File: src/rtl/mem_bus_arbiter_if.sv
// mem_bus_arbiter_if
// Groups every signal between the memory bus arbiter and its surroundings:
// the instruction-fetch requester, the decoder data requester and the
// external memory port. Names keep the arbiter's point of view: i_* are
// arbiter inputs and o_* are arbiter outputs.
//   master : the arbiter itself (drives o_*, samples i_*)
//   slave  : requesters + memory model (drive i_*, sample o_*)
`timescale 1ns/1ps
interface mem_bus_arbiter_if #(
  parameter int AW = 16,
  parameter int DW = 16
);
  // fetch requester (read only)
  logic          i_f_req;
  logic [AW-1:0] i_f_addr;
  logic          o_f_gnt;
  logic          o_f_done;
  logic [DW-1:0] o_f_rdata;
  // data requester
  logic          i_d_req;
  logic          i_d_we;
  logic [AW-1:0] i_d_addr;
  logic [DW-1:0] i_d_wdata;
  logic          o_d_gnt;
  logic          o_d_done;
  logic [DW-1:0] o_d_rdata;
  // external memory
  logic [AW-1:0] o_mem_addr;
  logic [DW-1:0] o_mem_wdata;
  logic          o_mem_rd;
  logic          o_mem_wr;
  logic [DW-1:0] i_mem_rdata;
  logic          i_mem_ready;
  // status
  logic          o_err;
  logic [1:0]    o_state;

  modport master (
    input  i_f_req, i_f_addr,
    output o_f_gnt, o_f_done, o_f_rdata,
    input  i_d_req, i_d_we, i_d_addr, i_d_wdata,
    output o_d_gnt, o_d_done, o_d_rdata,
    output o_mem_addr, o_mem_wdata, o_mem_rd, o_mem_wr,
    input  i_mem_rdata, i_mem_ready,
    output o_err, o_state
  );

  modport slave (
    output i_f_req, i_f_addr,
    input  o_f_gnt, o_f_done, o_f_rdata,
    output i_d_req, i_d_we, i_d_addr, i_d_wdata,
    input  o_d_gnt, o_d_done, o_d_rdata,
    input  o_mem_addr, o_mem_wdata, o_mem_rd, o_mem_wr,
    output i_mem_rdata, i_mem_ready,
    input  o_err, o_state
  );
endinterface

File: src/rtl/mem_bus_arbiter.sv
// mem_bus_arbiter
// Shares one memory port between the instruction-fetch path and the decoder
// data path. Data wins by default; a starvation counter forces fetch to win
// after STARVE_LIMIT consecutive data grants taken while fetch was waiting.
// Exactly one transaction is in flight; an access that sees no i_mem_ready
// for TIMEOUT cycles is aborted and completes with o_err.
// Ports:
//   i_clk  clock, rising edge
//   i_rst  asynchronous active-high reset
//   bus    mem_bus_arbiter_if.master: fetch req/gnt/done/rdata, data
//          req/we/addr/wdata/gnt/done/rdata, memory addr/wdata/rd/wr/
//          rdata/ready, o_err and o_state (00 IDLE, 01 ACCESS_F, 10 ACCESS_D)
// All outputs come straight from registers.
`timescale 1ns/1ps
module mem_bus_arbiter #(
  parameter int AW           = 16,
  parameter int DW           = 16,
  parameter int STARVE_LIMIT = 4,
  parameter int TIMEOUT      = 15
) (
  input  logic              i_clk,
  input  logic              i_rst,
  mem_bus_arbiter_if.master bus
);

  typedef enum logic [1:0] {
    ST_IDLE     = 2'b00,
    ST_ACCESS_F = 2'b01,
    ST_ACCESS_D = 2'b10
  } state_t;

  localparam logic [3:0] STARVE_MAX = 4'(STARVE_LIMIT);
  // wait_cnt is 0 in the first ACCESS cycle, so this value marks the
  // TIMEOUT-th cycle spent waiting for ready.
  localparam logic [7:0] WAIT_LAST  = 8'(TIMEOUT - 1);

  state_t        state_q,    state_d;
  logic [3:0]    starve_q,   starve_d;
  logic [7:0]    wait_q,     wait_d;
  logic          we_q,       we_d;
  logic [AW-1:0] addr_q,     addr_d;
  logic [DW-1:0] wdata_q,    wdata_d;
  logic          mem_rd_q,   mem_rd_d;
  logic          mem_wr_q,   mem_wr_d;
  logic          f_gnt_q,    f_gnt_d;
  logic          d_gnt_q,    d_gnt_d;
  logic          f_done_q,   f_done_d;
  logic          d_done_q,   d_done_d;
  logic          err_q,      err_d;
  logic [DW-1:0] f_rdata_q,  f_rdata_d;
  logic [DW-1:0] d_rdata_q,  d_rdata_d;

  always_ff @(posedge i_clk or posedge i_rst) begin
    if (i_rst) begin
      state_q   <= ST_IDLE;
      starve_q  <= '0;
      wait_q    <= '0;
      we_q      <= 1'b0;
      addr_q    <= '0;
      wdata_q   <= '0;
      mem_rd_q  <= 1'b0;
      mem_wr_q  <= 1'b0;
      f_gnt_q   <= 1'b0;
      d_gnt_q   <= 1'b0;
      f_done_q  <= 1'b0;
      d_done_q  <= 1'b0;
      err_q     <= 1'b0;
      f_rdata_q <= '0;
      d_rdata_q <= '0;
    end else begin
      state_q   <= state_d;
      starve_q  <= starve_d;
      wait_q    <= wait_d;
      we_q      <= we_d;
      addr_q    <= addr_d;
      wdata_q   <= wdata_d;
      mem_rd_q  <= mem_rd_d;
      mem_wr_q  <= mem_wr_d;
      f_gnt_q   <= f_gnt_d;
      d_gnt_q   <= d_gnt_d;
      f_done_q  <= f_done_d;
      d_done_q  <= d_done_d;
      err_q     <= err_d;
      f_rdata_q <= f_rdata_d;
      d_rdata_q <= d_rdata_d;
    end
  end

  always_comb begin
    state_d   = state_q;
    starve_d  = starve_q;
    wait_d    = wait_q;
    we_d      = we_q;
    addr_d    = addr_q;
    wdata_d   = wdata_q;
    mem_rd_d  = mem_rd_q;
    mem_wr_d  = mem_wr_q;
    f_gnt_d   = 1'b0;
    d_gnt_d   = 1'b0;
    f_done_d  = 1'b0;
    d_done_d  = 1'b0;
    err_d     = 1'b0;
    f_rdata_d = f_rdata_q;
    d_rdata_d = d_rdata_q;

    case (state_q)
      ST_IDLE: begin
        // Data has priority unless fetch has been passed over too often.
        if (bus.i_d_req && !(bus.i_f_req && starve_q == STARVE_MAX)) begin
          state_d  = ST_ACCESS_D;
          d_gnt_d  = 1'b1;
          we_d     = bus.i_d_we;
          addr_d   = bus.i_d_addr;
          wdata_d  = bus.i_d_wdata;
          mem_rd_d = ~bus.i_d_we;
          mem_wr_d = bus.i_d_we;
          wait_d   = '0;
          if (bus.i_f_req && starve_q != STARVE_MAX) begin
            starve_d = starve_q + 4'd1;
          end
        end else if (bus.i_f_req) begin
          state_d  = ST_ACCESS_F;
          f_gnt_d  = 1'b1;
          we_d     = 1'b0;
          addr_d   = bus.i_f_addr;
          wdata_d  = '0;
          mem_rd_d = 1'b1;
          mem_wr_d = 1'b0;
          wait_d   = '0;
          starve_d = '0;
        end
      end

      ST_ACCESS_F, ST_ACCESS_D: begin
        // A ready on the last allowed cycle still completes normally.
        if (bus.i_mem_ready || wait_q == WAIT_LAST) begin
          state_d  = ST_IDLE;
          wait_d   = '0;
          mem_rd_d = 1'b0;
          mem_wr_d = 1'b0;
          err_d    = ~bus.i_mem_ready;
          if (state_q == ST_ACCESS_F) begin
            f_done_d  = 1'b1;
            f_rdata_d = bus.i_mem_ready ? bus.i_mem_rdata : '0;
          end else begin
            d_done_d  = 1'b1;
            d_rdata_d = (bus.i_mem_ready && !we_q) ? bus.i_mem_rdata : '0;
          end
        end else begin
          wait_d = wait_q + 8'd1;
        end
      end

      default: state_d = ST_IDLE;
    endcase
  end

  assign bus.o_f_gnt     = f_gnt_q;
  assign bus.o_f_done    = f_done_q;
  assign bus.o_f_rdata   = f_rdata_q;
  assign bus.o_d_gnt     = d_gnt_q;
  assign bus.o_d_done    = d_done_q;
  assign bus.o_d_rdata   = d_rdata_q;
  assign bus.o_mem_addr  = addr_q;
  assign bus.o_mem_wdata = wdata_q;
  assign bus.o_mem_rd    = mem_rd_q;
  assign bus.o_mem_wr    = mem_wr_q;
  assign bus.o_err       = err_q;
  assign bus.o_state     = state_q;

endmodule
File: src/flat_wrapper.sv
// flat-port wrapper written by rule: the top's interface ports become plain ports
module mem_bus_arbiter_flat 
#(
  parameter int AW           = 16,
  parameter int DW           = 16,
  parameter int STARVE_LIMIT = 4,
  parameter int TIMEOUT      = 15
)
  (i_clk, i_rst, bus_i_f_req, bus_i_f_addr, bus_o_f_gnt, bus_o_f_done, bus_o_f_rdata, bus_i_d_req, bus_i_d_we, bus_i_d_addr, bus_i_d_wdata, bus_o_d_gnt, bus_o_d_done, bus_o_d_rdata, bus_o_mem_addr, bus_o_mem_wdata, bus_o_mem_rd, bus_o_mem_wr, bus_i_mem_rdata, bus_i_mem_ready, bus_o_err, bus_o_state);
  mem_bus_arbiter_if #(.AW(AW), .DW(DW)) bus_i ();
  input  logic i_clk;
  input  logic i_rst;
  input wire logic [$bits(bus_i.i_f_req)-1:0] bus_i_f_req;
  input wire logic [$bits(bus_i.i_f_addr)-1:0] bus_i_f_addr;
  output wire logic [$bits(bus_i.o_f_gnt)-1:0] bus_o_f_gnt;
  output wire logic [$bits(bus_i.o_f_done)-1:0] bus_o_f_done;
  output wire logic [$bits(bus_i.o_f_rdata)-1:0] bus_o_f_rdata;
  input wire logic [$bits(bus_i.i_d_req)-1:0] bus_i_d_req;
  input wire logic [$bits(bus_i.i_d_we)-1:0] bus_i_d_we;
  input wire logic [$bits(bus_i.i_d_addr)-1:0] bus_i_d_addr;
  input wire logic [$bits(bus_i.i_d_wdata)-1:0] bus_i_d_wdata;
  output wire logic [$bits(bus_i.o_d_gnt)-1:0] bus_o_d_gnt;
  output wire logic [$bits(bus_i.o_d_done)-1:0] bus_o_d_done;
  output wire logic [$bits(bus_i.o_d_rdata)-1:0] bus_o_d_rdata;
  output wire logic [$bits(bus_i.o_mem_addr)-1:0] bus_o_mem_addr;
  output wire logic [$bits(bus_i.o_mem_wdata)-1:0] bus_o_mem_wdata;
  output wire logic [$bits(bus_i.o_mem_rd)-1:0] bus_o_mem_rd;
  output wire logic [$bits(bus_i.o_mem_wr)-1:0] bus_o_mem_wr;
  input wire logic [$bits(bus_i.i_mem_rdata)-1:0] bus_i_mem_rdata;
  input wire logic [$bits(bus_i.i_mem_ready)-1:0] bus_i_mem_ready;
  output wire logic [$bits(bus_i.o_err)-1:0] bus_o_err;
  output wire logic [$bits(bus_i.o_state)-1:0] bus_o_state;
  assign bus_i.i_f_req = bus_i_f_req;
  assign bus_i.i_f_addr = bus_i_f_addr;
  assign bus_o_f_gnt = bus_i.o_f_gnt;
  assign bus_o_f_done = bus_i.o_f_done;
  assign bus_o_f_rdata = bus_i.o_f_rdata;
  assign bus_i.i_d_req = bus_i_d_req;
  assign bus_i.i_d_we = bus_i_d_we;
  assign bus_i.i_d_addr = bus_i_d_addr;
  assign bus_i.i_d_wdata = bus_i_d_wdata;
  assign bus_o_d_gnt = bus_i.o_d_gnt;
  assign bus_o_d_done = bus_i.o_d_done;
  assign bus_o_d_rdata = bus_i.o_d_rdata;
  assign bus_o_mem_addr = bus_i.o_mem_addr;
  assign bus_o_mem_wdata = bus_i.o_mem_wdata;
  assign bus_o_mem_rd = bus_i.o_mem_rd;
  assign bus_o_mem_wr = bus_i.o_mem_wr;
  assign bus_i.i_mem_rdata = bus_i_mem_rdata;
  assign bus_i.i_mem_ready = bus_i_mem_ready;
  assign bus_o_err = bus_i.o_err;
  assign bus_o_state = bus_i.o_state;
  mem_bus_arbiter #(.AW(AW), .DW(DW), .STARVE_LIMIT(STARVE_LIMIT), .TIMEOUT(TIMEOUT)) u_core (.i_clk(i_clk), .i_rst(i_rst), .bus(bus_i));
endmodule
File: config.mk
export PLATFORM = ihp-sg13g2
export DESIGN_NAME = mem_bus_arbiter_flat
export DESIGN_NICKNAME = d
export VERILOG_FILES = /design/src/rtl/mem_bus_arbiter_if.sv /design/src/rtl/mem_bus_arbiter.sv /design/src/flat_wrapper.sv
export SDC_FILE = /design/constraint.sdc
export NUM_CORES = 1
export LEC_CHECK = 0
export BUFFER_PORTS_ARGS = -buffer_cell sg13g2_buf_4
export CAP_MARGIN = 30
export CORE_MARGIN = 20
export CORE_UTILIZATION = 52
export CTS_BUF_LIST = sg13g2_buf_8
export DETAILED_ROUTE_END_ITERATION = 8
export GPL_TIMING_DRIVEN = 0
export PLACE_DENSITY = 0.93
export RECOVER_POWER = 25
export SETUP_SLACK_MARGIN = 0.15
export SYNTH_ARGS = -nofsm -noshare
export SYNTH_HDL_FRONTEND = slang
export SYNTH_SLANG_ARGS = --single-unit
File: constraint.sdc
create_clock -name i_clk -period 2.3 [get_ports i_clk]
set_input_delay 0.46 -clock i_clk [delete_from_list [all_inputs] [get_ports i_clk]]
set_output_delay 0.46 -clock i_clk [all_outputs]
set_load 0.005 [all_outputs]
==> results of run 1 <==
-- stage by stage --
stage,cells,setup slack [ns]
after floorplan,375,0.882
after global placement,517,0.548
after detailed placement,552,0.412
after CTS,579,0.642
after global routing,579,0.532
final,579,0.643
-- kinds of logic after synthesis --
group | count (synthesis)
compound gates | 103
buf+inv | 54
flops | 86
mux | 12
simple gates | 120
-- report_power, final --
group / internal (W) / switching (W) / total [W]
Clock: 0.000551 / 0.000390 / 0.000942
Sequential: 0.00284 / 0.000233 / 0.00307
Combinational: 0.000879 / 0.000643 / 0.00152
-- cell type report --
| cell class | instances | area, µm² | share of cell area [%] |
|---|---|---|---|
| Timing Repair Buffer | 177 | 2310 | 23.9 |
| Inverter | 30 | 163 | 1.69 |
| Buffer | 24 | 250 | 2.59 |
| Clock buffer | 17 | 401 | 4.14 |
| Clock inverter | 10 | 54.4 | 0.563 |
| Multi-Input combinational cell | 235 | 2290 | 23.6 |
| Sequential cell | 86 | 4210 | 43.5 |
-- layout by cell type, fill, tap and decap left out, drive strengths merged --
master,n
and3,1
and2,21
nor2,15
o21ai,30
inv,40
mux2,12
a22oi,23
and4,1
nor3,3
nor4,5
a21oi,24
nand2b,4
nand3,2
buf,202
nand3b,1
dlygate4sd2,16
nor2b,4
dfrbpq,86
a21o,26
nand2,60
or4,1
nand4,2
-- critical path: stages --
cell,delay [ns]
buf_4,0.08
nand2_1,0.06
nor4_1,0.26
nand2b_1,0.14
buf_2,0.08
buf_1,0.17
buf_2,0.14
buf_1,0.17
nand2_1,0.10
a22oi_1,0.10
-- per-layer routing --
layer / part of all wire [%] / wire length, µm / GRT usage (%)
Metal5: 0.091 / 16 / 0
Metal4: 2.9 / 505 / 0.134
Metal3: 46 / 8130 / 15.6
Metal2: 51 / 8990 / 26.0
-- worst min path at each step --
stage | to | slack (ns) | from | depth (start not counted)
after floorplan | u_core.bus.o_d_rdata[10]$_DFFE_PP0P_ | 0.27 | u_core.bus.o_d_rdata[10]$_DFFE_PP0P_ | 2
after global placement | u_core.bus.o_f_rdata[5]$_DFFE_PP0P_ | 0.27 | u_core.bus.o_f_rdata[5]$_DFFE_PP0P_ | 2
after detailed placement | u_core.bus.o_f_rdata[8]$_DFFE_PP0P_ | 0.28 | u_core.bus.o_f_rdata[8]$_DFFE_PP0P_ | 2
after CTS | u_core.bus.o_d_rdata[10]$_DFFE_PP0P_ | 0.29 | u_core.bus.o_d_rdata[10]$_DFFE_PP0P_ | 2
after global routing | u_core.bus.o_f_rdata[1]$_DFFE_PP0P_ | 0.31 | u_core.bus.o_f_rdata[1]$_DFFE_PP0P_ | 2
final | u_core.bus.o_f_rdata[4]$_DFFE_PP0P_ | 0.29 | u_core.bus.o_f_rdata[4]$_DFFE_PP0P_ | 2
-- state kept, by name, summed over array words and instances (netlist names) --
signal	flops
u_core.bus.o_d_rdata	16
u_core.bus.o_f_rdata	16
u_core.bus.o_mem_addr	16
u_core.bus.o_mem_wdata	16
u_core.wait_q	8
u_core.starve_q	4
u_core.bus.o_state	2
u_core.bus.o_d_done	1
u_core.bus.o_d_gnt	1
u_core.bus.o_err	1
u_core.bus.o_f_done	1
u_core.bus.o_f_gnt	1
u_core.bus.o_mem_rd	1
u_core.bus.o_mem_wr	1
u_core.we_q	1
==> impl_metrics.ini, run 1 <==
[critical_path]
reg2reg_depth = 8
required_ns = 2.39
r2r_slack_ns = 0.73
startpoint = bus_i_f_req
path_class = input port to flip-flop
critPathLaunchType = input port
worstPathMaxFanout = 8
r2r_end = u_core.bus.o_mem_addr[12]$_DFFE_PP0P_
worstPathArrival_ns = 1.75
crit_end = u_core.bus.o_mem_addr[12]$_DFFE_PP0P_
r2r-start = u_core.starve_q[0]$_DFFE_PP0P_
endpoint_kind = flip-flop

[logic_synthesis]
synth_simple_gate_area_share_pct = 14.4
synth_cells = 375
synth_compound_area_share_pct = 15.5
synth-xor-area-share_pct = 0
synth.most_common_cell = dfrbpq_1
synth.area.top_cells = dfrbpq_1 61%, nand2_1 6.3%, a21o_1 4.8%
ys_warn_count = 1
netlist_area_um2 = 6910
syn_avg_cell_area_um2 = 18.4
synthMuxAreaShare_pct = 3.15
synth_comb_area_leader = compound AO/OA/AOI/OAI gates
netlist_top_cells_count = 86 x dfrbpq_1, 60 x nand2_1, 30 x inv_1, 30 x o21ai_1, 26 x a21o_1
ys.flop_type = dfrbpq_1
postSynthNetCount = 445
seq_area_frac_synth_pct = 61.0
ys_types = 26
synth_top_area_share_pct = 61.0
synth_seq_cells = 86
yosysTopAreaCell = dfrbpq_1

[final_layout]
fillers = 506
fin_area_um2 = 9680
fin_util_pct = 76.9
drive_above_1_share_pct = 26.6
diodes = 0
syn_to_final_growth_pct = 40.0
nets = 641

[cts]
cts_setup_buffers = 0
cts.sinks = 86
cts_hold_buf = 0
clock_path_buffers = 2
cts-resized-gates = 0
worstSkewPairLatency_ns = 0.23
htree_levels = 4
cts_root_buf = buf_8
cts_buffers = 17
path_clk_slew_ns = 0.03
cts_tree = built

[global_routing]
grt_pass1_wl_um = 26800
overflow = 0
grt_pass1_vias = 3598
grt_max_degree = 17
antenna_found_initial = 0
grtUsageTotal_pct = 10.1

[timing]
rsz0062_at_grt = no
finalCritPeriodShare_pct = 72.1
setup_viol = 0
hold_violations = 0
max_freq_ghz = 0.603
fin_setup_tns_ns = 0
whs_ns = 0.288
worstMarginPinSlew_ns = 0.307
clock_skew_ns = 0.00358
finalCriticalPeriod_ns = 1.66
drv_fanout = 1
slew_headroom_pct = 87.8
slew_viol_final = 0

[floorplan]
fp.dieH_um = 155
die_w_um = 155
core_um2 = 12600
num_rows = 29
io_pins = 143
die-area_um2 = 24100
initial_core_util_pct = 55.0
tap_cells = 0

[power]
power_density_nw_per_um2 = 572
power.total_w = 0.00553
p_leak_nw = 268
ir_drop_uv = 14500

[detailed_routing]
dr.first_iter.drc_count = 215
dr.pass1.iters = 4
routed_wl_um = 17600
viasPerCell = 6.07
wl_per_cell_um = 30.5
postRouteAntennaNets = 0
drc = 0
dr_total_vias = 3513

[run_status]
violations = fanout limit
status = finished, violations left

[worst_hold_path]
hp-class = flip-flop to flip-flop

[place]
place_hpwl_um = 14500
placed_cell_area_um2 = 9230
gp_congestion = 0.587
io_buffers = 142

[run]
drv_cap = 0
(Power assumes the default switching activity.)
==> run 2, diff against run 1 <==
--- a/config.mk
+++ b/config.mk
@@ -5,6 +5,7 @@
 export SDC_FILE = /design/constraint.sdc
 export NUM_CORES = 1
 export LEC_CHECK = 0
+export ABC_AREA = 1
 export BUFFER_PORTS_ARGS = -buffer_cell sg13g2_buf_4
 export CAP_MARGIN = 30
 export CORE_MARGIN = 20
==> constraint.sdc (replaced) <==
create_clock -name i_clk -period 1.7 [get_ports i_clk]
set_input_delay 0.34 -clock i_clk [delete_from_list [all_inputs] [get_ports i_clk]]
set_output_delay 0.34 -clock i_clk [all_outputs]
set_load 0.005 [all_outputs]
==> run 2 against run 1 <==
Compared with the run above: the run still ends with fanout limit unresolved; first-iteration DRC count fell by 6.0%; register-to-register slack worse by 0.46 ns; cell count is 6.0% higher; combinational power rose by 43%; non-clock buffer count down 7; power grew 38%.
==> impl_metrics.ini, run 2 <==
[run_status]
status = finished, violations left
violations = fanout limit

[global_routing]
grt_pass1_wl_um = 27000
grt_pass1_vias = 3674
grt_max_degree = 17
antenna_found_initial = 0
overflow = 0
grtUsageTotal_pct = 10.2

[detailed_routing]
viasPerCell = 5.92
postRouteAntennaNets = 0
dr.first_iter.drc_count = 202
wl_per_cell_um = 29.0
drc = 0
dr_total_vias = 3634
routed_wl_um = 17800
dr.pass1.iters = 4

[cts]
htree_levels = 4
cts_root_buf = buf_8
clock_path_buffers = 2
cts_buffers = 17
path_clk_slew_ns = 0.03
cts_hold_buf = 0
cts_tree = built
worstSkewPairLatency_ns = 0.22
cts_setup_buffers = 0
cts-resized-gates = 0
cts.sinks = 86

[logic_synthesis]
synth_top_area_share_pct = 60.8
ys.flop_type = dfrbpq_1
seq_area_frac_synth_pct = 60.8
netlist_area_um2 = 6930
synth.most_common_cell = dfrbpq_1
yosysTopAreaCell = dfrbpq_1
ys_types = 26
postSynthNetCount = 482
netlist_top_cells_count = 86 x dfrbpq_1, 69 x o21ai_1, 53 x nand2_1
synth_cells = 412
syn_avg_cell_area_um2 = 16.8
synth.area.top_cells = dfrbpq_1 61%, o21ai_1 9.0%, nand2_1 5.5%
ys_warn_count = 1
synth_seq_cells = 86

[final_layout]
syn_to_final_growth_pct = 39.3
layout_commonest_cell = buf_4
fillers = 513
drive_above_1_share_pct = 23.9
final_cells = 614
nets = 676
layout_common_cells = 108 x buf_4, 86 x dfrbpq_1, 69 x o21ai_1
fin_area_um2 = 9660
diodes = 0

[floorplan]
io_pins = 143
die-area_um2 = 24200
fp.dieH_um = 155
core_um2 = 12600
initial_core_util_pct = 54.9
num_rows = 29
die_w_um = 155
tap_cells = 0

[timing]
max_freq_ghz = 0.701
slew_headroom_pct = 90.2
setup_ws_ns = 0.273
clock_skew_ns = 0.00246
drv_fanout = 1
setup_viol = 0
finalCritPeriodShare_pct = 83.9
finalCriticalPeriod_ns = 1.43
rsz0062_at_grt = no
worstMarginPinSlew_ns = 0.246
hold_violations = 0
fin_setup_tns_ns = 0
slew_viol_final = 0

[worst_hold_path]
hp-class = input port to flip-flop
min_from = bus_i_d_wdata[5]

[place]
io_buffers = 141
placed_cell_area_um2 = 9230
dp_slack_ns = 0.150
gp_congestion = 0.622
place_hpwl_um = 14400
place_inst = 587

[critical_path]
worstPathMaxFanout = 8
required_ns = 1.79
endpoint_kind = flip-flop
r2r-start = u_core.starve_q[0]$_DFFE_PP0P_
critPathLaunchType = flip-flop
startpoint = u_core.starve_q[0]$_DFFE_PP0P_
worstPathArrival_ns = 1.51
path_class = flip-flop to flip-flop

[power]
p_leak_nw = 266
ir_drop_uv = 39100
power_density_nw_per_um2 = 792

[run]
drv_cap = 0
## run 2: path summary, 6_finish.rpt
kind	to	slack, ns	cells past startpoint
max	u_core.bus.o_mem_wdata[2]$_DFFE_PP0P_	0.27	9
min in group asynchronous	u_core.bus.o_d_rdata[9]$_DFFE_PP0P_	0.75	4
min	u_core.bus.o_mem_wdata[5]$_DFFE_PP0P_	0.28	3
max in group asynchronous	u_core.bus.o_f_rdata[0]$_DFFE_PP0P_	0.40	6
max reg2reg	u_core.bus.o_mem_wdata[2]$_DFFE_PP0P_	0.27	9
min reg2reg	u_core.bus.o_mem_wr$_DFFE_PP0P_	0.29	2
## run 2: layout make-up
| type | count | area [µm²] | share of cell area (%) |
|---|---|---|---|
| plain buffers | 19 | 203 | 2.10 |
| clock buffers | 17 | 401 | 4.15 |
| clock inverters | 10 | 54.4 | 0.564 |
| inverters | 53 | 298 | 3.08 |
| multi-input cells | 254 | 2210 | 22.9 |
| flip-flops and latches | 86 | 4210 | 43.6 |
| repair buffers | 175 | 2280 | 23.6 |
## run 2: stage by stage
stage | power, W | util, % | hold slack (ns)
after detailed placement | 0.00649 | 73.1 | 0.285
after global routing | 0.00800 | 76.5 | 0.266
after global placement | 0.00630 | 71.1 | 0.280
final | 0.00765 | 76.5 | 0.280
after floorplan | 0.00502 | - | 0.272
after CTS | 0.00777 | 76.7 | 0.267
## run 2: cells by family after synthesis
group | Yosys count | synth area share, %
AOI/OAI and AO/OA | 94 | 12.6
xor gates and xnor gates | 2 | 0.419
DFF | 86 | 60.8
buffers and inverters | 72 | 7.23
and+or+nand+nor | 158 | 19.0
## run 2: per-layer routing
layer   track usage [%]  routed length [µm]  part of all wire [%]
Metal2             25.7                8670                    49
Metal3             16.1                8240                    46
Metal4            0.134                 855                   4.8
Metal5                0                   5                 0.028
## run 2: worst max-delay path: stages, from the launching register on
cell and delay, ns:
dfrbpq_1 0.21, nor2_1 0.06, nand3_1 0.06, nand2_2 0.13
nor2_2 0.13, buf_1 0.22, buf_8 0.13, buf_1 0.17
nand2_1 0.11, o21ai_1 0.06
## run 2: power by group
part	switching, W	internal [W]
clock network	0.000520	0.000745
registers	0.000299	0.00390
logic	0.00106	0.00113
total	0.00188	0.00577
==> run 3, diff against run 2 <==
--- a/config.mk
+++ b/config.mk
@@ -5,15 +5,15 @@
 export SDC_FILE = /design/constraint.sdc
 export NUM_CORES = 1
 export LEC_CHECK = 0
-export ABC_AREA = 1
+export ABC_AREA = 0
 export BUFFER_PORTS_ARGS = -buffer_cell sg13g2_buf_4
 export CAP_MARGIN = 30
 export CORE_MARGIN = 20
-export CORE_UTILIZATION = 52
+export CORE_UTILIZATION = 47
 export CTS_BUF_LIST = sg13g2_buf_8
 export DETAILED_ROUTE_END_ITERATION = 8
 export GPL_TIMING_DRIVEN = 0
-export PLACE_DENSITY = 0.93
+export PLACE_DENSITY = 0.89
 export RECOVER_POWER = 25
 export SETUP_SLACK_MARGIN = 0.15
 export SYNTH_ARGS = -nofsm -noshare
==> constraint.sdc (replaced) <==
create_clock -name i_clk -period 1.2 [get_ports i_clk]
set_input_delay 0.24 -clock i_clk [delete_from_list [all_inputs] [get_ports i_clk]]
set_output_delay 0.24 -clock i_clk [all_outputs]
set_load 0.005 [all_outputs]
==> run 3 against run 2 <==
Compared with the run above: register-to-register slack worse by 0.37 ns; first-iteration DRC count up 15%; count of clock-buffer cells in the layout unchanged; die area up 7.6%; non-clock buffer count up 56; power up 52%; critical path type unchanged; clock power up 47%; via count up 6.2%; sequential cell count unchanged; the run ends with fanout limit, setup timing unresolved; critical path depth down 1.
==> impl_metrics.ini, run 3 (synthesis gave the netlist of run 1 again) <==
[floorplan]
fp.dieH_um = 161
initial_core_util_pct = 48.8
num_rows = 31
tap_cells = 0
die-area_um2 = 26000
io_pins = 143
die_w_um = 161
core_um2 = 14200

[detailed_routing]
dr.first_iter.drc_count = 233
dr_total_vias = 3861
wl_per_cell_um = 32.2
viasPerCell = 6.10
routed_wl_um = 20400
dr.pass1.iters = 4
drc = 0
postRouteAntennaNets = 0

[cts]
cts_root_buf = buf_8
cts_buffers = 17
cts_tree = built
path_clk_slew_ns = 0.03
htree_levels = 4
clock_path_buffers = 2
worstSkewPairLatency_ns = 0.23
cts.sinks = 86

[critical_path]
path_class = flip-flop to flip-flop
required_ns = 1.30
critPathSlowestCell = or4_1
max_stage_delay_ns = 0.22
worstPathMaxFanout = 8
path_cells = or4_1, nor4_2, buf_1, o21ai_1, buf_4, buf_16, buf_16, mux2_1
r2r-start = u_core.wait_q[5]$_DFFE_PP0P_
worstPathArrival_ns = 1.40
critical-path-top-delay-family = simple AND/OR/NAND/NOR gates
r2r_end = u_core.bus.o_d_rdata[3]$_DFFE_PP0P_
reg2reg_depth = 8
critPathLaunchType = flip-flop
path_buf_inv = 4
crit_path_frequent_cell = buf_16
endpoint_kind = flip-flop
r2r_slack_ns = -0.1

[worst_hold_path]
hold_end = u_core.bus.o_mem_addr[15]$_DFFE_PP0P_
min_from = bus_i_f_addr[15]
holdPathStages = 3
hp-class = input port to flip-flop

[place]
gp_congestion = 0.585
place_inst = 553
placed_cell_area_um2 = 9270
dp_slack_ns = -0.410
place_hpwl_um = 13900
io_buffers = 142

[final_layout]
drive_above_1_share_pct = 41.1
layout_commonest_cell = buf_4
syn_to_final_growth_pct = 61.9
layout_common_cells = 124 x buf_4, 78 x dfrbpq_1, 55 x buf_1
final_cells = 633
multi_input_area_um2 = 2560
diodes = 0
fin_area_um2 = 11200
nets = 690
fillers = 494
seqCellArea_um2 = 4230

[timing]
setup_viol = 43
slew_viol_final = 0
finalCriticalPeriod_ns = 1.30
finalCritPeriodShare_pct = 108
drv_fanout = 1
hold_violations = 0
clock_skew_ns = 0.00484
max_freq_ghz = 0.772
whs_ns = 0.177
setup_ws_ns = -0.0959
slew_headroom_pct = 89.1
worstMarginPinSlew_ns = 0.273
rsz0062_at_grt = yes

[global_routing]
antenna_found_initial = 0
grtUsageTotal_pct = 9.78
overflow = 0
grt_max_degree = 17
grt_pass1_vias = 3826
grt_pass1_wl_um = 28400

[power]
power_density_nw_per_um2 = 1040
ir_drop_uv = 20500
power.total_w = 0.0116
p_leak_nw = 313

[run]
drv_cap = 0

[run_status]
status = finished, violations left
violations = fanout limit, setup timing
run 3: cell types whose count changed in the layout (fill, tap and decap cells not counted), moves of 22 or more:
cell and delta:
nand3_1 -32, a22oi_1 +22, nand2_1 -22, a21o_1 +23
nand2_2 +26, o21ai_1 -39
run 3: layout make-up:
class	instances	share of cell area [%]
plain buffers	24	3.83
clock buffers	17	3.58
flip-flops and latches	86	37.8
inverters	30	1.61
clock inverters	15	0.730
multi-input cells	235	22.9
repair buffers	226	29.6
run 3: timing repair:
action | 4_1_cts | 5_1_grt
hold buffers | 0 | 0
pin swaps | 33 | 54
resized for setup | 108 | 65
setup buffers | 26 | 22
endpoints found under the setup margin | 99 | 90
gates cloned | 0 | 0
run 3: worst max path at each step:
stage	end	from	cells after the start	slack, ns
final	u_core.bus.o_d_rdata[3]$_DFFE_PP0P_	u_core.wait_q[5]$_DFFE_PP0P_	8	-0.1
after global placement	u_core.bus.o_mem_addr[15]$_DFFE_PP0P_	bus_i_f_req	8	-0.03
after detailed placement	u_core.bus.o_mem_addr[12]$_DFFE_PP0P_	bus_i_f_req	10	-0.41
after CTS	u_core.bus.o_f_rdata[7]$_DFFE_PP0P_	u_core.wait_q[5]$_DFFE_PP0P_	9	-0.07
after floorplan	u_core.bus.o_d_rdata[0]$_DFFE_PP0P_	u_core.wait_q[6]$_DFFE_PP0P_	6	0.12
after global routing	u_core.bus.o_f_rdata[8]$_DFFE_PP0P_	u_core.wait_q[5]$_DFFE_PP0P_	9	-0.15
run 3: power by group:
group / switching, W / internal (W) / total, W
clock network: 0.000799 / 0.00107 / 0.00187
logic: 0.00151 / 0.00233 / 0.00384
registers: 0.000458 / 0.00545 / 0.00591
run 3: worst register-to-register path, delay by kind of cell, from the launching register on:
| kind | cells | stage delay (ns) |
|---|---|---|
| simple gates | 2 | 0.39 |
| compound gates | 1 | 0.06 |
| mux | 1 | 0.13 |
| flops | 1 | 0.19 |
| buf+inv | 4 | 0.39 |
run 3: layer usage:
layer / track usage [%] / wire length (µm) / share of wire [%] / up-vias
Metal5: 0 / 51 / 0.25 / -
Metal4: 0.508 / 1290 / 6.3 / 5
Metal3: 15.1 / 8840 / 43 / 162
Metal2: 24.7 / 10200 / 50 / 1844
Metal1: - / - / - / 1850
run 3: per-stage QoR:
| stage | TNS (ns) | utilization [%] |
|---|---|---|
| finish | -2.27 | 78.9 |
| detailed placement | -13.05 | 65.4 |
| global placement | -0.216 | 63.6 |
| floorplan | 0 | - |
| CTS | -1.47 | 74.5 |
| global route | -4.74 | 78.9 |
